--- src/rtl/tu56_fe_store_pkg.sv ---
// Shared definitions for the tu56 front-end tape-image server: request bit
// positions, motion encodings and the service state machine states.
package tu56_fe_store_pkg;

    localparam int RQ_MOVING  = 0;
    localparam int RQ_REVERSE = 1;
    localparam int RQ_RD      = 2;
    localparam int RQ_WR      = 3;

    localparam int TAPE_LEN_DEFAULT = 922512;

    localparam logic [1:0] STEP_FWD = 2'b10;
    localparam logic [1:0] STEP_REV = 2'b11;

    typedef enum logic [2:0] {
        S_IDLE,
        S_RD_FE,
        S_RMW_RD,
        S_M_WR,
        S_WR_MRD,
        S_WR_FE,
        S_STEP
    } fe_state_t;

endpackage

--- src/rtl/tu56_fe_pos.sv ---
// Tape line position register: host load, single-line steps in either
// direction, clamping at both tape ends with an end-of-tape flag.
module tu56_fe_pos
    import tu56_fe_store_pkg::*;
#(
    parameter int TAPE_LEN = TAPE_LEN_DEFAULT,
    parameter int POS_INIT = 0,
    parameter int AW       = 20
) (
    input  logic          clk,
    input  logic          reset,
    input  logic          i_load,
    input  logic [AW-1:0] i_load_val,
    input  logic          i_step,
    input  logic [1:0]    i_dir,
    output logic [AW-1:0] o_pos,
    output logic          o_at_end,
    output logic          o_in_range
);

    localparam logic [AW-1:0] LAST = AW'(TAPE_LEN - 1);
    localparam logic [AW-1:0] ONE  = AW'(1);

    logic [AW-1:0] r_pos;
    logic          r_at_end;

    // A forward step from beyond the tape end pulls the position back onto the last line.
    always_ff @(posedge clk or negedge reset) begin
        if (!reset) begin
            r_pos    <= AW'(POS_INIT);
            r_at_end <= 1'b0;
        end else if (i_load) begin
            r_pos <= i_load_val;
        end else if (i_step) begin
            case (i_dir)
                STEP_FWD: begin
                    if (r_pos >= LAST) begin
                        r_pos    <= LAST;
                        r_at_end <= 1'b1;
                    end else begin
                        r_pos    <= r_pos + ONE;
                        r_at_end <= 1'b0;
                    end
                end
                STEP_REV: begin
                    if (r_pos == '0) begin
                        r_at_end <= 1'b1;
                    end else begin
                        r_pos    <= r_pos - ONE;
                        r_at_end <= 1'b0;
                    end
                end
                default: ;
            endcase
        end
    end

    assign o_pos      = r_pos;
    assign o_at_end   = r_at_end;
    assign o_in_range = (r_pos <= LAST);

endmodule

--- src/rtl/tu56_fe_store.sv ---
// Front-end tape-image server: answers tu56 line read/write requests from a
// line-per-byte image in external memory and tracks the tape position.
module tu56_fe_store
    import tu56_fe_store_pkg::*;
#(
    parameter int TAPE_LEN = TAPE_LEN_DEFAULT,
    parameter int POS_INIT = 0,
    parameter int AW       = 20
) (
    input  logic          clk,
    input  logic          reset,
    input  logic [0:3]    fe_rq,
    output logic          fe_address,
    output logic          fe_read,
    output logic          fe_write,
    input  logic [4:0]    fe_readdata,
    output logic [7:0]    fe_writedata,
    output logic [AW-1:0] mem_address,
    output logic          mem_read,
    output logic          mem_write,
    output logic [7:0]    mem_writedata,
    input  logic [7:0]    mem_readdata,
    input  logic          mem_waitrequest,
    input  logic          pos_load,
    input  logic [AW-1:0] pos_in,
    output logic [AW-1:0] pos,
    output logic          at_end,
    output logic          busy
);

    fe_state_t   r_state;
    fe_state_t   w_next;
    logic [1:0]  r_rq_prev;
    logic        r_rd_pend;
    logic        r_wr_pend;
    logic        r_svc_wr;
    logic [1:0]  r_dir;
    logic [3:0]  r_line;

    logic        w_rd_edge;
    logic        w_wr_edge;
    logic        w_rd_req;
    logic        w_wr_req;
    logic        w_in_range;
    logic        w_load;
    logic        w_start;
    logic        w_step;
    logic        w_unused_rd;

    // Including the live edge lets a request start in the same cycle it is first seen.
    assign w_rd_edge   = fe_rq[RQ_RD] & ~r_rq_prev[0];
    assign w_wr_edge   = fe_rq[RQ_WR] & ~r_rq_prev[1];
    assign w_rd_req    = r_rd_pend | w_rd_edge;
    assign w_wr_req    = r_wr_pend | w_wr_edge;
    assign w_load      = (r_state == S_IDLE) && pos_load;
    assign w_start     = (r_state == S_IDLE) && !pos_load && (w_rd_req || w_wr_req);
    assign w_step      = (r_state == S_STEP);
    assign w_unused_rd = ^mem_readdata[7:4];

    tu56_fe_pos #(
        .TAPE_LEN (TAPE_LEN),
        .POS_INIT (POS_INIT),
        .AW       (AW)
    ) u_pos (
        .clk        (clk),
        .reset      (reset),
        .i_load     (w_load),
        .i_load_val (pos_in),
        .i_step     (w_step),
        .i_dir      (r_dir),
        .o_pos      (pos),
        .o_at_end   (at_end),
        .o_in_range (w_in_range)
    );

    always_ff @(posedge clk or negedge reset) begin
        if (!reset) begin
            r_state <= S_IDLE;
        end else begin
            r_state <= w_next;
        end
    end

    // A new edge in the STEP cycle re-arms the flag being cleared.
    always_ff @(posedge clk or negedge reset) begin
        if (!reset) begin
            r_rq_prev <= 2'b00;
            r_rd_pend <= 1'b0;
            r_wr_pend <= 1'b0;
            r_svc_wr  <= 1'b0;
            r_dir     <= 2'b00;
            r_line    <= 4'h0;
        end else begin
            r_rq_prev <= {fe_rq[RQ_WR], fe_rq[RQ_RD]};
            if (w_step && !r_svc_wr) r_rd_pend <= 1'b0;
            if (w_step && r_svc_wr)  r_wr_pend <= 1'b0;
            if (w_rd_edge) r_rd_pend <= 1'b1;
            if (w_wr_edge) r_wr_pend <= 1'b1;
            if (w_start) begin
                r_dir    <= {fe_rq[RQ_MOVING], fe_rq[RQ_REVERSE]};
                r_svc_wr <= !w_rd_req;
            end
            case (r_state)
                S_RD_FE:  r_line <= fe_readdata[3:0];
                S_RMW_RD: if (!mem_waitrequest) r_line[3] <= mem_readdata[3];
                S_WR_MRD: begin
                    if (!w_in_range) begin
                        r_line <= 4'h0;
                    end else if (!mem_waitrequest) begin
                        r_line <= mem_readdata[3:0];
                    end
                end
                default: ;
            endcase
        end
    end

    // Off-tape positions skip memory entirely; the data path still completes.
    always_comb begin
        w_next        = r_state;
        fe_read       = 1'b0;
        fe_write      = 1'b0;
        fe_writedata  = 8'h00;
        mem_address   = '0;
        mem_read      = 1'b0;
        mem_write     = 1'b0;
        mem_writedata = 8'h00;
        case (r_state)
            S_IDLE: begin
                if (!pos_load) begin
                    if (w_rd_req)      w_next = S_RD_FE;
                    else if (w_wr_req) w_next = S_WR_MRD;
                end
            end
            S_RD_FE: begin
                fe_read = 1'b1;
                if (!w_in_range)         w_next = S_STEP;
                else if (fe_readdata[4]) w_next = S_M_WR;
                else                     w_next = S_RMW_RD;
            end
            S_RMW_RD: begin
                mem_read    = 1'b1;
                mem_address = pos;
                if (!mem_waitrequest) w_next = S_M_WR;
            end
            S_M_WR: begin
                mem_write     = 1'b1;
                mem_address   = pos;
                mem_writedata = {4'h0, r_line};
                if (!mem_waitrequest) w_next = S_STEP;
            end
            S_WR_MRD: begin
                if (w_in_range) begin
                    mem_read    = 1'b1;
                    mem_address = pos;
                    if (!mem_waitrequest) w_next = S_WR_FE;
                end else begin
                    w_next = S_WR_FE;
                end
            end
            S_WR_FE: begin
                fe_write     = 1'b1;
                fe_writedata = {4'h0, r_line};
                w_next       = S_STEP;
            end
            S_STEP:  w_next = S_IDLE;
            default: w_next = S_IDLE;
        endcase
    end

    assign fe_address = 1'b0;
    assign busy       = (r_state != S_IDLE);

endmodule

--- config.mk ---
export PLATFORM = ihp-sg13g2
export DESIGN_NAME = tu56_fe_store
export DESIGN_NICKNAME = d
export VERILOG_FILES = /design/src/rtl/tu56_fe_store_pkg.sv /design/src/rtl/tu56_fe_pos.sv /design/src/rtl/tu56_fe_store.sv
export SDC_FILE = /design/constraint.sdc
export NUM_CORES = 1
export LEC_CHECK = 0
export BUFFER_PORTS_ARGS = -buffer_cell sg13g2_buf_2
export CAP_MARGIN = 10
export CORE_MARGIN = 24
export CORE_UTILIZATION = 55
export CTS_CLUSTER_SIZE = 5
export DETAILED_ROUTE_END_ITERATION = 7
export GPL_TIMING_DRIVEN = 0
export PLACE_DENSITY = 0.82
export SLEW_MARGIN = 20
export SYNTH_ARGS = -nofsm -noshare
export SYNTH_HDL_FRONTEND = slang
export SYNTH_HIERARCHICAL = 1
export SYNTH_SLANG_ARGS = --single-unit
--- constraint.sdc ---
create_clock -name clk -period 2.4 [get_ports clk]
set_clock_uncertainty 0.1 [all_clocks]
set_input_delay 0.72 -clock clk [delete_from_list [all_inputs] [get_ports clk]]
set_output_delay 0.72 -clock clk [all_outputs]
set_load 0.1 [all_outputs]
==> flow_summary.html, run 1 <==
<table>
<tr><th>Metric</th><th>Value</th></tr>
<tr><th colspan="2">CTS</th></tr>
<tr><td>Clock tree root buffer cell</td><td>buf_4</td></tr>
<tr><td>TritonCTS buffer count</td><td>9</td></tr>
<tr><td>Hold_buf cts</td><td>0</td></tr>
<tr><td>Worst skew pair latency</td><td>0.24 ns</td></tr>
<tr><td>CTS HTree Levels</td><td>3</td></tr>
<tr><td>CTS clock-pin slew for the worst setup and hold paths</td><td>0.05 ns</td></tr>
<tr><td>CTS tree</td><td>built</td></tr>
<tr><td>Maximum buffer depth of the clock tree</td><td>2</td></tr>
<tr><td>Number of sinks on the clock net</td><td>35</td></tr>
<tr><th colspan="2">Detailed routing</th></tr>
<tr><td>Iteration-0 DRC Markers</td><td>573</td></tr>
<tr><td>Total via count after detailed routing</td><td>4251</td></tr>
<tr><td>Final wirelength</td><td>18960 um</td></tr>
<tr><td>Detailed-routing iteration count for the pre-antenna-repair pass</td><td>5</td></tr>
<tr><td>Post-DR wirelength/cell</td><td>30.52 um</td></tr>
<tr><td>Final routed DRC violation total</td><td>0</td></tr>
<tr><td>Routed vias/inst</td><td>6.845</td></tr>
<tr><td>Routed wire length on Metal4</td><td>2163 um</td></tr>
<tr><td>Antenna Violating Nets Remaining</td><td>0</td></tr>
<tr><td>Metal3 wire length</td><td>7734 um</td></tr>
<tr><td>DRT Metal2 WL</td><td>8903 um</td></tr>
<tr><th colspan="2">Timing</th></tr>
<tr><td>RSZ-0062 raised after global routing</td><td>true</td></tr>
<tr><td>Final cycle utilization of the critical path</td><td>100.8%</td></tr>
<tr><td>Achievable Freq</td><td>413.5 MHz</td></tr>
<tr><td>Total count of hold-check failures in the final report</td><td>0</td></tr>
<tr><td>Relative slew slack</td><td>81.80%</td></tr>
<tr><td>Slew at the pin closest to its max-slew limit</td><td>0.4564 ns</td></tr>
<tr><td>Max-slew violation count</td><td>0</td></tr>
<tr><td>Pins over their fanout limit</td><td>0</td></tr>
<tr><td>Number of setup violations in the final report</td><td>15</td></tr>
<tr><td>Time the worst path needs with I/O delays and setup</td><td>2.418 ns</td></tr>
<tr><td>Worst path setup slack after routing</td><td>-0.01846 ns</td></tr>
<tr><th colspan="2">Place</th></tr>
<tr><td>Post-detailed-placement half-perimeter wirelength</td><td>13800 um</td></tr>
<tr><td>Final weighted congestion of routability-driven global placement</td><td>0.5549</td></tr>
<tr><td>Port bufs</td><td>90</td></tr>
<tr><th colspan="2">Worst setup path</th></tr>
<tr><td>Endpoint required time on the critical path</td><td>1.58 ns</td></tr>
<tr><td>Worst setup SP type</td><td>flip-flop</td></tr>
<tr><td>Cell-by-cell listing of the critical path</td><td>buf_8, or4_1, a221oi_1, or2_2, nand3_1, nand2_2, buf_8, buf_16, and2_1, buf_8</td></tr>
<tr><td>Highest-delay cell along the critical path</td><td>or4_1</td></tr>
<tr><td>Crit path top cell by count</td><td>buf_8</td></tr>
<tr><td>Buffers &amp; Inverters on Critical Path</td><td>4</td></tr>
<tr><td>Type of element capturing the critical path</td><td>primary output</td></tr>
<tr><td>Maximum single-stage delay on the critical path</td><td>0.24 ns</td></tr>
<tr><td>Endpoint arrival time on the critical path</td><td>1.60 ns</td></tr>
<tr><td>Critical path class</td><td>flip-flop to primary output</td></tr>
<tr><td>Critical path's top delay family</td><td>simple AND/OR/NAND/NOR gates</td></tr>
<tr><td>Largest fanout of any net on the critical path</td><td>8</td></tr>
<tr><th colspan="2">Logic synthesis</th></tr>
<tr><td>Ranking of synthesized cells by instance count</td><td>40 x and2_1, 38 x o21ai_1, 35 x dfrbpq_1</td></tr>
<tr><td>Post-Syn Instances</td><td>440</td></tr>
<tr><td>Sequential fraction of the synthesis area</td><td>29.87%</td></tr>
<tr><td>Syn avg cell area</td><td>13.05 sq um</td></tr>
<tr><td>Most used flip-flop cell after synthesis</td><td>dfrbpq_1</td></tr>
<tr><td>Synthesis warning total</td><td>4</td></tr>
<tr><td>Total standard cell area after synthesis</td><td>5741 sq um</td></tr>
<tr><td>Library cell with the largest summed area after synthesis</td><td>dfrbpq_1</td></tr>
<tr><td>Most common cell in the synthesized netlist</td><td>and2_1</td></tr>
<tr><td>Count of distinct cell types in the synthesized netlist</td><td>35</td></tr>
<tr><td>Leading cell types by total area after synthesis</td><td>dfrbpq_1 30%, and2_1 6.3%, o21ai_1 6.0%</td></tr>
<tr><td>Top cell type's share of synthesized area</td><td>29.87%</td></tr>
<tr><td>Flip-flop and latch count after synthesis</td><td>35</td></tr>
<tr><th colspan="2">Die</th></tr>
<tr><td>Number of tapcells</td><td>0</td></tr>
<tr><td>Area of the die</td><td>22550 sq um</td></tr>
<tr><td>Core area</td><td>10000 sq um</td></tr>
<tr><td>Starting density of the core</td><td>57.40%</td></tr>
<tr><td>Height of the die</td><td>150.2 um</td></tr>
<tr><td>I/O pin count</td><td>104</td></tr>
<tr><td>Standard-cell rows</td><td>26</td></tr>
<tr><td>Horizontal die dimension</td><td>150.2 um</td></tr>
<tr><th colspan="2">Power</th></tr>
<tr><td>Total power divided by cell area</td><td>728.2 nW/um^2</td></tr>
<tr><td>Cell leakage power</td><td>198.0 nW</td></tr>
<tr><td>Worst vdd rail ir drop</td><td>10010 uV</td></tr>
<tr><td>Total power consumption of the routed design</td><td>5.727 mW</td></tr>
<tr><th colspan="2">Global route</th></tr>
<tr><td>First-pass GRT wire length</td><td>27300 um</td></tr>
<tr><td>Number of antenna violations at the first check in global routing</td><td>0</td></tr>
<tr><td>Pin count of the biggest net entering global routing</td><td>9</td></tr>
<tr><td>Via count of the first global-routing pass</td><td>3817</td></tr>
<tr><td>Global-route usage over all layers</td><td>10.99%</td></tr>
<tr><td>Sum of overflow across all layers after global routing</td><td>0</td></tr>
<tr><th colspan="2">Status</th></tr>
<tr><td>Violations in the final reports</td><td>negative setup slack</td></tr>
<tr><td>Result of the run</td><td>complete, but fails checks</td></tr>
<tr><th colspan="2">Hold path</th></tr>
<tr><td>Worst min path class</td><td>flip-flop to flip-flop</td></tr>
<tr><th colspan="2">Cells and area</th></tr>
<tr><td>Area overhead of the layout relative to synthesis</td><td>36.98%</td></tr>
<tr><td>Utilization after layout</td><td>78.63%</td></tr>
<tr><td>Total number of nets in the final design</td><td>657</td></tr>
<tr><td>Fraction of final layout cells sized beyond drive strength 1</td><td>26.09%</td></tr>
<tr><td>N_diodes</td><td>0</td></tr>
<tr><th colspan="2">Run</th></tr>
<tr><td>Max Cap Viol</td><td>0</td></tr>
</table>
-- registers in the layout (all words and copies together) (netlist names) --
register / count
r_dir: 2
r_line: 4
r_rd_pend: 1
r_rq_prev: 2
r_state: 3
r_svc_wr: 1
r_wr_pend: 1
u_pos/o_at_end: 1
u_pos/o_pos: 20
-- cell families after synthesis --
logic type             synth area share [%]
buffers and inverters                 9.483
multiplexers                          3.161
AO/OA/AOI/OAI                         19.30
other                                0.1264
flip-flops                            29.87
XOR/XNOR                              1.011
AND/OR/NAND/NOR                       37.05
-- worst register-to-register path: stages, from the launching register on --
cell      delay (ns)
dfrbpq_2        0.20
buf_8           0.08
buf_1           0.08
buf_1           0.08
buf_1           0.09
nor4_2          0.29
nand3_1         0.20
o21ai_1         0.37
buf_2           0.19
buf_1           0.20
nand2b_1        0.11
a21o_1          0.12
a221oi_1        0.12
-- worst paths after layout --
check	depth (start not counted)	slack, ns	from	endpoint
hold / removal	2	0.22	u_pos/o_at_end	u_pos/o_at_end
setup / recovery	10	-0.02	u_pos/o_pos[13]	mem_address[14]
hold reg to reg	2	0.22	u_pos/o_at_end	u_pos/o_at_end
setup reg to reg	12	0.03	u_pos/o_pos[13]	u_pos/o_pos[13]
min in group asynchronous	2	0.73	reset	u_pos/o_pos[10]
max in group asynchronous	4	0.87	reset	r_state[2]
-- layout by cell type (no fill, tap or decap), types with 2 or more instances in the layout --
cell type,count
buf_2,77
and2_1,36
nand3b_1,5
nor2b_2,3
or3_1,5
inv_1,24
buf_16,3
a21o_1,8
buf_8,32
nor3_1,14
dfrbpq_1,23
nand2_1,23
mux2_1,10
and4_1,4
a221oi_1,14
and3_1,2
dfrbpq_2,12
or4_1,2
nor2b_1,15
xor2_1,3
or2_1,9
and2_2,4
nor2_1,29
nand4_1,13
o21ai_1,38
a22oi_1,18
tielo,9
buf_1,84
nand2b_1,12
nor3_2,4
nor4_2,6
a21oi_1,28
nand3_1,22
nor4_1,8
buf_4,16
nor2_2,2
-- metal layers --
| metal | up-vias | part of all wire (%) | GRT usage (%) |
|---|---|---|---|
| Metal1 | 1936 | - | - |
| Metal2 | 1898 | 47 | 28.52 |
| Metal3 | 381 | 41 | 16.09 |
| Metal4 | 36 | 11 | 0.9508 |
| Metal5 | - | 0.81 | 0 |
-- power by group --
part	internal [mW]	switching [mW]	total (mW)
combinational	1.43	2.66	4.10
clock	0.153	0.167	0.320
sequential	1.15	0.158	1.31
total	2.74	2.99	5.73
-- through the flow --
stage               hold WS (ns)  cells  TNS, ns  instance area, sq um  worst slack [ns]
global route              0.2403    621   -1.981                  7864           -0.1275
finish                    0.2202    621  -0.1393                  7864          -0.01846
global placement          0.1874    538   -1.656                  6650           -0.1165
floorplan                 0.1758    448   -1.986                  5833           -0.1088
detailed placement        0.2030    581   -8.923                  6962           -0.5249
CTS                       0.2141    607   -2.255                  7771           -0.1346
-- layout make-up --
type / instances / area (sq um)
Buffer: 39 / 446.3
Clock buffer: 11 / 145.2
Clock inverter: 5 / 27.22
Fill cell: 440 / 2137
Inverter: 19 / 103.4
Multi-Input combinational cell: 341 / 3500
Sequential cell: 35 / 1736
Tie cell: 9 / 65.32
Timing Repair Buffer: 162 / 1840
-- timing repair --
action / in CTS / in global routing
hold endpoints to repair: 0 / 0
pin swaps: 6 / 5
resized for setup: 81 / 15
setup endpoints to repair: 21 / 22
setup buffers: 12 / 20
Power figures use the tool's default switching activity.
==> run 2: changes to the inputs <==
--- a/config.mk
+++ b/config.mk
@@ -5,14 +5,16 @@
 export SDC_FILE = /design/constraint.sdc
 export NUM_CORES = 1
 export LEC_CHECK = 0
+export ABC_AREA = 1
 export BUFFER_PORTS_ARGS = -buffer_cell sg13g2_buf_2
 export CAP_MARGIN = 10
 export CORE_MARGIN = 24
-export CORE_UTILIZATION = 55
+export CORE_UTILIZATION = 54
+export CTS_BUF_LIST = sg13g2_buf_2 sg13g2_buf_4 sg13g2_buf_8
 export CTS_CLUSTER_SIZE = 5
 export DETAILED_ROUTE_END_ITERATION = 7
 export GPL_TIMING_DRIVEN = 0
-export PLACE_DENSITY = 0.82
+export PLACE_DENSITY = 0.83
 export SLEW_MARGIN = 20
 export SYNTH_ARGS = -nofsm -noshare
 export SYNTH_HDL_FRONTEND = slang
==> flow_summary.html, run 2 <==
<table>
<tr><th>Metric</th><th>Value</th></tr>
<tr><th colspan="2">Status</th></tr>
<tr><td>Result of the run</td><td>finished, final reports clean</td></tr>
<tr><th colspan="2">Global route</th></tr>
<tr><td>Global-route usage over all layers</td><td>8.843% (-2.2 points)</td></tr>
<tr><td>Pin count of the biggest net entering global routing</td><td>9 (unchanged)</td></tr>
<tr><td>First-pass GRT wire length</td><td>21290 um (-22%)</td></tr>
<tr><td>Sum of overflow across all layers after global routing</td><td>0 (unchanged)</td></tr>
<tr><td>Via count of the first global-routing pass</td><td>3150 (-17%)</td></tr>
<tr><td>Number of antenna violations at the first check in global routing</td><td>0 (unchanged)</td></tr>
<tr><th colspan="2">Logic synthesis</th></tr>
<tr><td>Post-Syn Instances</td><td>421 (-4.3%)</td></tr>
<tr><td>Synthesis warning total</td><td>4 (unchanged)</td></tr>
<tr><td>Total standard cell area after synthesis</td><td>5115 sq um (-11%)</td></tr>
<tr><td>Most common cell in the synthesized netlist</td><td>nand2_1</td></tr>
<tr><td>Syn avg cell area</td><td>12.15 sq um (-6.9%)</td></tr>
<tr><td>Most used flip-flop cell after synthesis</td><td>dfrbpq_1</td></tr>
<tr><td>Leading cell types by total area after synthesis</td><td>dfrbpq_1 34%, nand2_1 10%, nor2_1 6.8%</td></tr>
<tr><td>Count of distinct cell types in the synthesized netlist</td><td>30 (-14%)</td></tr>
<tr><td>Ranking of synthesized cells by instance count</td><td>72 x nand2_1, 50 x inv_1, 48 x nor2_1</td></tr>
<tr><td>Library cell with the largest summed area after synthesis</td><td>dfrbpq_1</td></tr>
<tr><td>Sequential fraction of the synthesis area</td><td>33.53% (+3.7 points)</td></tr>
<tr><td>Top cell type's share of synthesized area</td><td>33.53% (+3.7 points)</td></tr>
<tr><td>Flip-flop and latch count after synthesis</td><td>35 (unchanged)</td></tr>
<tr><th colspan="2">Cells and area</th></tr>
<tr><td>Design Area, Final</td><td>6760 sq um (-14%)</td></tr>
<tr><td>Number of flip-flops under the largest register name</td><td>20 (unchanged)</td></tr>
<tr><td>Area overhead of the layout relative to synthesis</td><td>32.17%</td></tr>
<tr><td>Area used by sequential logic in the layout</td><td>1724 sq um (-0.73%)</td></tr>
<tr><td>Number of non-filler instances in the completed layout</td><td>571 (-8.1%)</td></tr>
<tr><td>Total number of nets in the final design</td><td>607 (-7.6%)</td></tr>
<tr><td>Fraction of final layout cells sized beyond drive strength 1</td><td>30.65% (+4.6 points)</td></tr>
<tr><td>N_diodes</td><td>0 (unchanged)</td></tr>
<tr><td>Most frequent cells in the layout</td><td>78 x buf_2, 71 x nand2_1, 55 x inv_1</td></tr>
<tr><td>Multi-input gate area</td><td>2865 sq um (-18%)</td></tr>
<tr><td>Leading cell type in the layout, fill and taps excluded</td><td>buf_2</td></tr>
<tr><td>Utilization after layout</td><td>73.78% (-4.8 points)</td></tr>
<tr><td>Filler instances</td><td>468 (+6.4%)</td></tr>
<tr><th colspan="2">Timing</th></tr>
<tr><td>Time the worst path needs with I/O delays and setup</td><td>2.312 ns (-0.1061 ns)</td></tr>
<tr><td>Pins over their fanout limit</td><td>0 (unchanged)</td></tr>
<tr><td>Hold_ws</td><td>0.1983 ns (-0.02197 ns)</td></tr>
<tr><td>Max-slew violation count</td><td>0 (unchanged)</td></tr>
<tr><td>Slew at the pin closest to its max-slew limit</td><td>0.2674 ns (-0.1891 ns)</td></tr>
<tr><td>Total negative setup slack</td><td>0 ns (+0.1393 ns)</td></tr>
<tr><td>Achievable Freq</td><td>432.5 MHz (+4.6%)</td></tr>
<tr><td>Number of setup violations in the final report</td><td>0 (-15)</td></tr>
<tr><td>Worst path setup slack after routing</td><td>0.08768 ns (+0.1061 ns)</td></tr>
<tr><td>Final cycle utilization of the critical path</td><td>96.35% (-4.4 points)</td></tr>
<tr><td>Total count of hold-check failures in the final report</td><td>0 (unchanged)</td></tr>
<tr><td>Relative slew slack</td><td>89.34% (+7.5 points)</td></tr>
<tr><th colspan="2">Power</th></tr>
<tr><td>Cell leakage power</td><td>195.6 nW (-1.2%)</td></tr>
<tr><td>Total power divided by cell area</td><td>724.2 nW/um^2 (-0.56%)</td></tr>
<tr><td>Worst vdd rail ir drop</td><td>8419 uV (-16%)</td></tr>
<tr><td>Total power consumption of the routed design</td><td>4.896 mW (-15%)</td></tr>
<tr><th colspan="2">Place</th></tr>
<tr><td>Port bufs</td><td>90 (unchanged)</td></tr>
<tr><td>Final weighted congestion of routability-driven global placement</td><td>0.5553 (about the same)</td></tr>
<tr><td>Post-detailed-placement half-perimeter wirelength</td><td>10990 um (-20%)</td></tr>
<tr><td>Dpl cell area</td><td>6147 sq um (-12%)</td></tr>
<tr><td>DP Cell Count</td><td>538 (-7.4%)</td></tr>
<tr><td>Placement-stage worst setup slack</td><td>-0.1752 ns (+0.3497 ns)</td></tr>
<tr><th colspan="2">CTS</th></tr>
<tr><td>CTS tree</td><td>built</td></tr>
<tr><td>TritonCTS buffer count</td><td>9 (unchanged)</td></tr>
<tr><td>Clock tree root buffer cell</td><td>buf_4</td></tr>
<tr><td>Hold_buf cts</td><td>0 (unchanged)</td></tr>
<tr><td>Worst skew pair latency</td><td>0.23 ns (about the same)</td></tr>
<tr><td>Number of sinks on the clock net</td><td>35 (unchanged)</td></tr>
<tr><td>CTS clock-pin slew for the worst setup and hold paths</td><td>0.05 ns (about the same)</td></tr>
<tr><td>CTS HTree Levels</td><td>3 (unchanged)</td></tr>
<tr><td>Maximum buffer depth of the clock tree</td><td>2 (unchanged)</td></tr>
<tr><th colspan="2">Detailed routing</th></tr>
<tr><td>Total via count after detailed routing</td><td>3383 (-20%)</td></tr>
<tr><td>Antenna Violating Nets Remaining</td><td>0 (unchanged)</td></tr>
<tr><td>Post-DR wirelength/cell</td><td>24.48 um (-20%)</td></tr>
<tr><td>Routed vias/inst</td><td>5.925 (-13%)</td></tr>
<tr><td>Detailed-routing iteration count for the pre-antenna-repair pass</td><td>4 (-1)</td></tr>
<tr><td>Iteration-0 DRC Markers</td><td>311 (-46%)</td></tr>
<tr><td>Final routed DRC violation total</td><td>0 (unchanged)</td></tr>
<tr><td>Final wirelength</td><td>13980 um (-26%)</td></tr>
<tr><th colspan="2">Worst setup path</th></tr>
<tr><td>Endpoint arrival time on the critical path</td><td>1.49 ns (-0.11 ns)</td></tr>
<tr><td>Type of element capturing the critical path</td><td>primary output</td></tr>
<tr><td>Endpoint required time on the critical path</td><td>1.58 ns (about the same)</td></tr>
<tr><td>Worst setup SP type</td><td>flip-flop</td></tr>
<tr><td>Largest fanout of any net on the critical path</td><td>8 (unchanged)</td></tr>
<tr><td>Critical path class</td><td>flip-flop to primary output</td></tr>
<tr><th colspan="2">Die</th></tr>
<tr><td>Starting density of the core</td><td>55.82% (-1.6 points)</td></tr>
<tr><td>Area of the die</td><td>21120 sq um (-6.3%)</td></tr>
<tr><td>Horizontal die dimension</td><td>145.3 um (-3.2%)</td></tr>
<tr><td>Core area</td><td>9163 sq um (-8.4%)</td></tr>
<tr><td>Height of the die</td><td>145.3 um (-3.2%)</td></tr>
<tr><td>Standard-cell rows</td><td>25 (-3.8%)</td></tr>
<tr><td>I/O pin count</td><td>104 (unchanged)</td></tr>
<tr><td>Number of tapcells</td><td>0 (unchanged)</td></tr>
<tr><th colspan="2">Hold path</th></tr>
<tr><td>Worst min path class</td><td>flip-flop to flip-flop</td></tr>
<tr><th colspan="2">Run</th></tr>
<tr><td>Max Cap Viol</td><td>0 (unchanged)</td></tr>
</table>
-- run 2: cell count changes in the layout (fill, tap and decap cells not counted), moves of 12 or more --
cell      previous run  this run
nand2_1             23        71
buf_1               84        43
and2_1              36         0
inv_1               24        55
nor2b_2              3        20
buf_8               32        18
nor2_1              29        42
nor2b_1             15         2
a221oi_1            14         2
-- run 2: repair_timing --
action | CTS | global route
gates resized for setup | 42 | 12
pin swaps | 1 | 8
setup buffers | 2 | 15
setup endpoints to repair | 22 | 36
-- run 2: worst paths after layout --
path	startpoint	to	depth (start not counted)	slack [ns]
worst min-delay path	r_dir[0]	r_dir[0]	2	0.20
max in group asynchronous	reset	u_pos/o_at_end	4	0.90
min in group asynchronous	reset	u_pos/o_pos[18]	2	0.73
worst min register to register	r_dir[0]	r_dir[0]	2	0.20
worst max-delay path	u_pos/o_pos[5]	mem_address[7]	12	0.09
worst max register to register	u_pos/o_pos[0]	u_pos/o_pos[2]	16	0.20
-- run 2: logic make-up (layout without fill, tap and decap cells) --
group	count (synthesis)	after routing	share of synthesized area (%)
other cells	1	9	0.1419
mux	1	1	0.3548
simple gates	222	222	38.53
flops	35	35	33.53
buf+inv	76	218	11.00
compound gates	82	82	15.32
xor+xnor	4	4	1.135
-- run 2: metal layers --
metal,vias up,GRT usage (%),routed length (um)
Metal1,1681,-,-
Metal5,-,0,11
Metal3,207,12.87,5776
Metal4,3,0.3436,1241
Metal2,1492,23.45,6948
-- run 2: area by class of cell --
class                           instances  area share (%)
Buffer                                 18           3.274
Clock buffer                           11           2.201
Clock inverter                          5          0.4026
Inverter                               58           5.046
Multi-Input combinational cell        309           42.38
Sequential cell                        35           25.50
Tie cell                                9          0.9662
Timing Repair Buffer                  126           20.24
-- run 2: power by group --
part | total [mW] | internal (mW) | switching, mW
Sequential | 1.32 | 1.14 | 0.182
Combinational | 3.26 | 1.02 | 2.24
Clock | 0.316 | 0.160 | 0.156
-- run 2: critical path, stage by stage (launching register included) --
cell,delay [ns]
dfrbpq_2,0.19
buf_4,0.09
nor3_2,0.10
o21ai_1,0.11
a21oi_1,0.09
or2_2,0.13
nand2_2,0.07
nand2_2,0.06
inv_4,0.05
buf_16,0.08
buf_8,0.09
nor2b_2,0.08
buf_8,0.12
==> run 3: changes to the inputs <==
--- a/config.mk
+++ b/config.mk
@@ -15,6 +15,7 @@
 export DETAILED_ROUTE_END_ITERATION = 7
 export GPL_TIMING_DRIVEN = 0
 export PLACE_DENSITY = 0.83
+export REMOVE_ABC_BUFFERS = 1
 export SLEW_MARGIN = 20
 export SYNTH_ARGS = -nofsm -noshare
 export SYNTH_HDL_FRONTEND = slang
==> flow_summary.html, run 3 (synthesis gave the netlist of run 2 again) <==
<table>
<tr><th>Metric</th><th>Value</th></tr>
<tr><th colspan="2">Detailed routing</th></tr>
<tr><td>Detailed-routing iteration count for the pre-antenna-repair pass</td><td>6 (+2)</td></tr>
<tr><td>Final routed DRC violation total</td><td>0 (unchanged)</td></tr>
<tr><td>Antenna Violating Nets Remaining</td><td>0 (unchanged)</td></tr>
<tr><td>Iteration-0 DRC Markers</td><td>318 (+2.3%)</td></tr>
<tr><td>Post-DR wirelength/cell</td><td>24.60 um (+0.49%)</td></tr>
<tr><td>Total via count after detailed routing</td><td>3187 (-5.8%)</td></tr>
<tr><td>Routed vias/inst</td><td>5.837 (-1.5%)</td></tr>
<tr><td>Final wirelength</td><td>13430 um (-3.9%)</td></tr>
<tr><th colspan="2">Place</th></tr>
<tr><td>Post-detailed-placement half-perimeter wirelength</td><td>10690 um (-2.7%)</td></tr>
<tr><td>Placement-stage worst setup slack</td><td>-0.3158 ns (-0.1406 ns)</td></tr>
<tr><td>DP Cell Count</td><td>527 (-2.0%)</td></tr>
<tr><td>Port bufs</td><td>90 (unchanged)</td></tr>
<tr><td>Final weighted congestion of routability-driven global placement</td><td>0.5938 (+6.9%)</td></tr>
<tr><th colspan="2">Die</th></tr>
<tr><td>I/O pin count</td><td>104 (unchanged)</td></tr>
<tr><td>Core area</td><td>9163 sq um (unchanged)</td></tr>
<tr><td>Number of tapcells</td><td>0 (unchanged)</td></tr>
<tr><td>Height of the die</td><td>145.3 um (unchanged)</td></tr>
<tr><td>Horizontal die dimension</td><td>145.3 um (unchanged)</td></tr>
<tr><td>Area of the die</td><td>21120 sq um (unchanged)</td></tr>
<tr><td>Starting density of the core</td><td>55.82% (unchanged)</td></tr>
<tr><td>Standard-cell rows</td><td>25 (unchanged)</td></tr>
<tr><th colspan="2">Power</th></tr>
<tr><td>Total power divided by cell area</td><td>730.2 nW/um^2 (+0.83%)</td></tr>
<tr><td>Worst vdd rail ir drop</td><td>6314 uV (-25%)</td></tr>
<tr><td>Proportion of power drawn by flip-flops and latches</td><td>28.0% (+1.1 points)</td></tr>
<tr><td>Cell leakage power</td><td>210.0 nW (+7.4%)</td></tr>
<tr><td>Switching Fraction</td><td>53.67% (+1.0 points)</td></tr>
<tr><td>Share of power burned in the clock network</td><td>6.4% (about the same)</td></tr>
<tr><td>Reported net switching power</td><td>2.528 mW (-2.0%)</td></tr>
<tr><td>Total power consumption of the routed design</td><td>4.710 mW (-3.8%)</td></tr>
<tr><td>Logic gate share of total power</td><td>65.6% (-1.0 points)</td></tr>
<tr><td>Internal power of the cells</td><td>2.182 mW (-5.8%)</td></tr>
<tr><th colspan="2">Worst setup path</th></tr>
<tr><td>Type of element capturing the critical path</td><td>primary output</td></tr>
<tr><td>Largest fanout of any net on the critical path</td><td>8 (unchanged)</td></tr>
<tr><td>Source of the worst register-to-register timing path</td><td>u_pos/o_pos[4]</td></tr>
<tr><td>Endpoint required time on the critical path</td><td>1.58 ns (about the same)</td></tr>
<tr><td>Endpoint arrival time on the critical path</td><td>1.45 ns (-0.04 ns)</td></tr>
<tr><td>Worst setup SP type</td><td>flip-flop</td></tr>
<tr><td>Capturing point of the worst reg2reg path</td><td>u_pos/o_pos[9]</td></tr>
<tr><td>Setup crit end</td><td>mem_address[0]</td></tr>
<tr><td>Crit path from</td><td>u_pos/o_pos[9]</td></tr>
<tr><td>Flop-to-flop setup slack</td><td>0.17 ns (-0.03 ns)</td></tr>
<tr><td>Register-to-Register Path Depth</td><td>16 (unchanged)</td></tr>
<tr><td>Critical path class</td><td>flip-flop to primary output</td></tr>
<tr><th colspan="2">CTS</th></tr>
<tr><td>TritonCTS buffer count</td><td>9 (unchanged)</td></tr>
<tr><td>Clock tree root buffer cell</td><td>buf_4</td></tr>
<tr><td>Number of sinks on the clock net</td><td>35 (unchanged)</td></tr>
<tr><td>CTS tree</td><td>built</td></tr>
<tr><td>Hold_buf cts</td><td>0 (unchanged)</td></tr>
<tr><td>Worst skew pair latency</td><td>0.23 ns (about the same)</td></tr>
<tr><td>CTS HTree Levels</td><td>3 (unchanged)</td></tr>
<tr><td>Maximum buffer depth of the clock tree</td><td>2 (unchanged)</td></tr>
<tr><td>CTS clock-pin slew for the worst setup and hold paths</td><td>0.05 ns (about the same)</td></tr>
<tr><th colspan="2">Timing</th></tr>
<tr><td>RSZ-0062 raised after global routing</td><td>false</td></tr>
<tr><td>Achievable Freq</td><td>439.9 MHz (+1.7%)</td></tr>
<tr><td>Time the worst path needs with I/O delays and setup</td><td>2.273 ns (-0.03927 ns)</td></tr>
<tr><td>Final cycle utilization of the critical path</td><td>94.71% (-1.6 points)</td></tr>
<tr><td>Pins over their fanout limit</td><td>0 (unchanged)</td></tr>
<tr><td>Total count of hold-check failures in the final report</td><td>0 (unchanged)</td></tr>
<tr><td>Number of setup violations in the final report</td><td>0 (unchanged)</td></tr>
<tr><td>Slew at the pin closest to its max-slew limit</td><td>0.2609 ns (-0.006433 ns)</td></tr>
<tr><td>Max-slew violation count</td><td>0 (unchanged)</td></tr>
<tr><td>Worst path setup slack after routing</td><td>0.1269 ns (+0.03927 ns)</td></tr>
<tr><td>Relative slew slack</td><td>89.59% (+0.26 points)</td></tr>
<tr><td>Hold_ws</td><td>0.2065 ns (+0.008240 ns)</td></tr>
<tr><th colspan="2">Cells and area</th></tr>
<tr><td>Number of flip-flops under the largest register name</td><td>20 (unchanged)</td></tr>
<tr><td>Most frequent cells in the layout</td><td>78 x buf_2, 71 x nand2_1, 55 x inv_1</td></tr>
<tr><td>Total number of nets in the final design</td><td>584 (-3.8%)</td></tr>
<tr><td>Number of non-filler instances in the completed layout</td><td>546 (-4.4%)</td></tr>
<tr><td>Filler instances</td><td>479 (+2.4%)</td></tr>
<tr><td>Fraction of final layout cells sized beyond drive strength 1</td><td>29.49% (-1.2 points)</td></tr>
<tr><td>Area overhead of the layout relative to synthesis</td><td>26.11%</td></tr>
<tr><td>Leading cell type in the layout, fill and taps excluded</td><td>buf_2</td></tr>
<tr><td>N_diodes</td><td>0 (unchanged)</td></tr>
<tr><th colspan="2">Hold path</th></tr>
<tr><td>Worst Hold Launch</td><td>r_dir[0]</td></tr>
<tr><td>Worst min path class</td><td>flip-flop to flip-flop</td></tr>
<tr><th colspan="2">Global route</th></tr>
<tr><td>Via count of the first global-routing pass</td><td>3042 (-3.4%)</td></tr>
<tr><td>Sum of overflow across all layers after global routing</td><td>0 (unchanged)</td></tr>
<tr><td>First-pass GRT wire length</td><td>20560 um (-3.4%)</td></tr>
<tr><td>Global routing Metal3 resource utilization</td><td>13.79% (+0.92 points)</td></tr>
<tr><td>Pin count of the biggest net entering global routing</td><td>9 (unchanged)</td></tr>
<tr><td>Layer carrying the most global-route usage</td><td>Metal2</td></tr>
<tr><td>Global-route track usage on Metal2</td><td>20.83% (-2.6 points)</td></tr>
<tr><td>Global-route usage over all layers</td><td>8.515% (-0.33 points)</td></tr>
<tr><td>Number of antenna violations at the first check in global routing</td><td>0 (unchanged)</td></tr>
<tr><td>Routing usage on Metal4</td><td>0.2577% (-0.086 points)</td></tr>
<tr><th colspan="2">Status</th></tr>
<tr><td>Result of the run</td><td>finished, final reports clean</td></tr>
<tr><th colspan="2">Run</th></tr>
<tr><td>Max Cap Viol</td><td>0 (unchanged)</td></tr>
</table>
==> run 3: through the flow <==
| stage | util, % | TNS [ns] | area, sq um |
|---|---|---|---|
| floorplan | - | -2.239 | 4952 |
| global placement | 62.95 | -10.51 | 5768 |
| detailed placement | 65.01 | -5.376 | 5957 |
| CTS | 69.72 | 0 | 6389 |
| global route | 70.40 | 0 | 6450 |
| finish | 70.40 | 0 | 6450 |
==> run 3: critical path: stages (launching register included) <==
cell and delay (ns):
dfrbpq_2 0.24, nand3_1 0.12, o21ai_1 0.12, a21oi_1 0.09, or2_2 0.16, nand2_2 0.05, nand2_2 0.09, inv_4 0.08
buf_8 0.11, nor2b_2 0.05, buf_8 0.11
==> run 3: power by group through the flow <==
| stage | Combinational (mW) | Sequential, mW | Clock, mW |
|---|---|---|---|
| 2_1_floorplan | 1.71 | 1.80 | 0 |
| 3_3_place_gp | 2.69 | 1.34 | 0 |
| 3_5_place_dp | 2.82 | 1.32 | 0 |
| 4_1_cts | 3.06 | 1.32 | 0.304 |
| 5_1_grt | 3.27 | 1.35 | 0.334 |
| 6_report | 3.09 | 1.32 | 0.301 |
==> run 3: how the worst min path moves through the flow <==
stage,end,slack (ns),cells past startpoint
floorplan,r_dir[0],0.17,2
CTS,r_dir[0],0.21,2
finish,r_dir[0],0.21,2
global placement,r_dir[0],0.18,2
global route,r_dir[0],0.24,2
detailed placement,r_dir[0],0.20,2
==> run 3: per-layer routing <==
metal | part of all wire (%) | wire (um)
Metal5 | 0 | 0
Metal4 | 4.1 | 545
Metal3 | 46 | 6139
Metal2 | 50 | 6744
==> run 3: cell type report <==
cell class / instances / area, sq um / area share [%]
multi-input cells: 309 / 2847 / 44.14
clock inverters: 5 / 27.22 / 0.4219
clock buffers: 9 / 130.6 / 2.025
tie cells: 9 / 65.32 / 1.013
inverters: 58 / 341.1 / 5.288
flip-flops and latches: 35 / 1718 / 26.64
repair buffers: 121 / 1321 / 20.48
==> run 3: repair_timing <==
item	CTS	global route
setup buffers	2	5
endpoints found under the setup margin	24	37
pin swaps	3	5
resized for setup	43	6
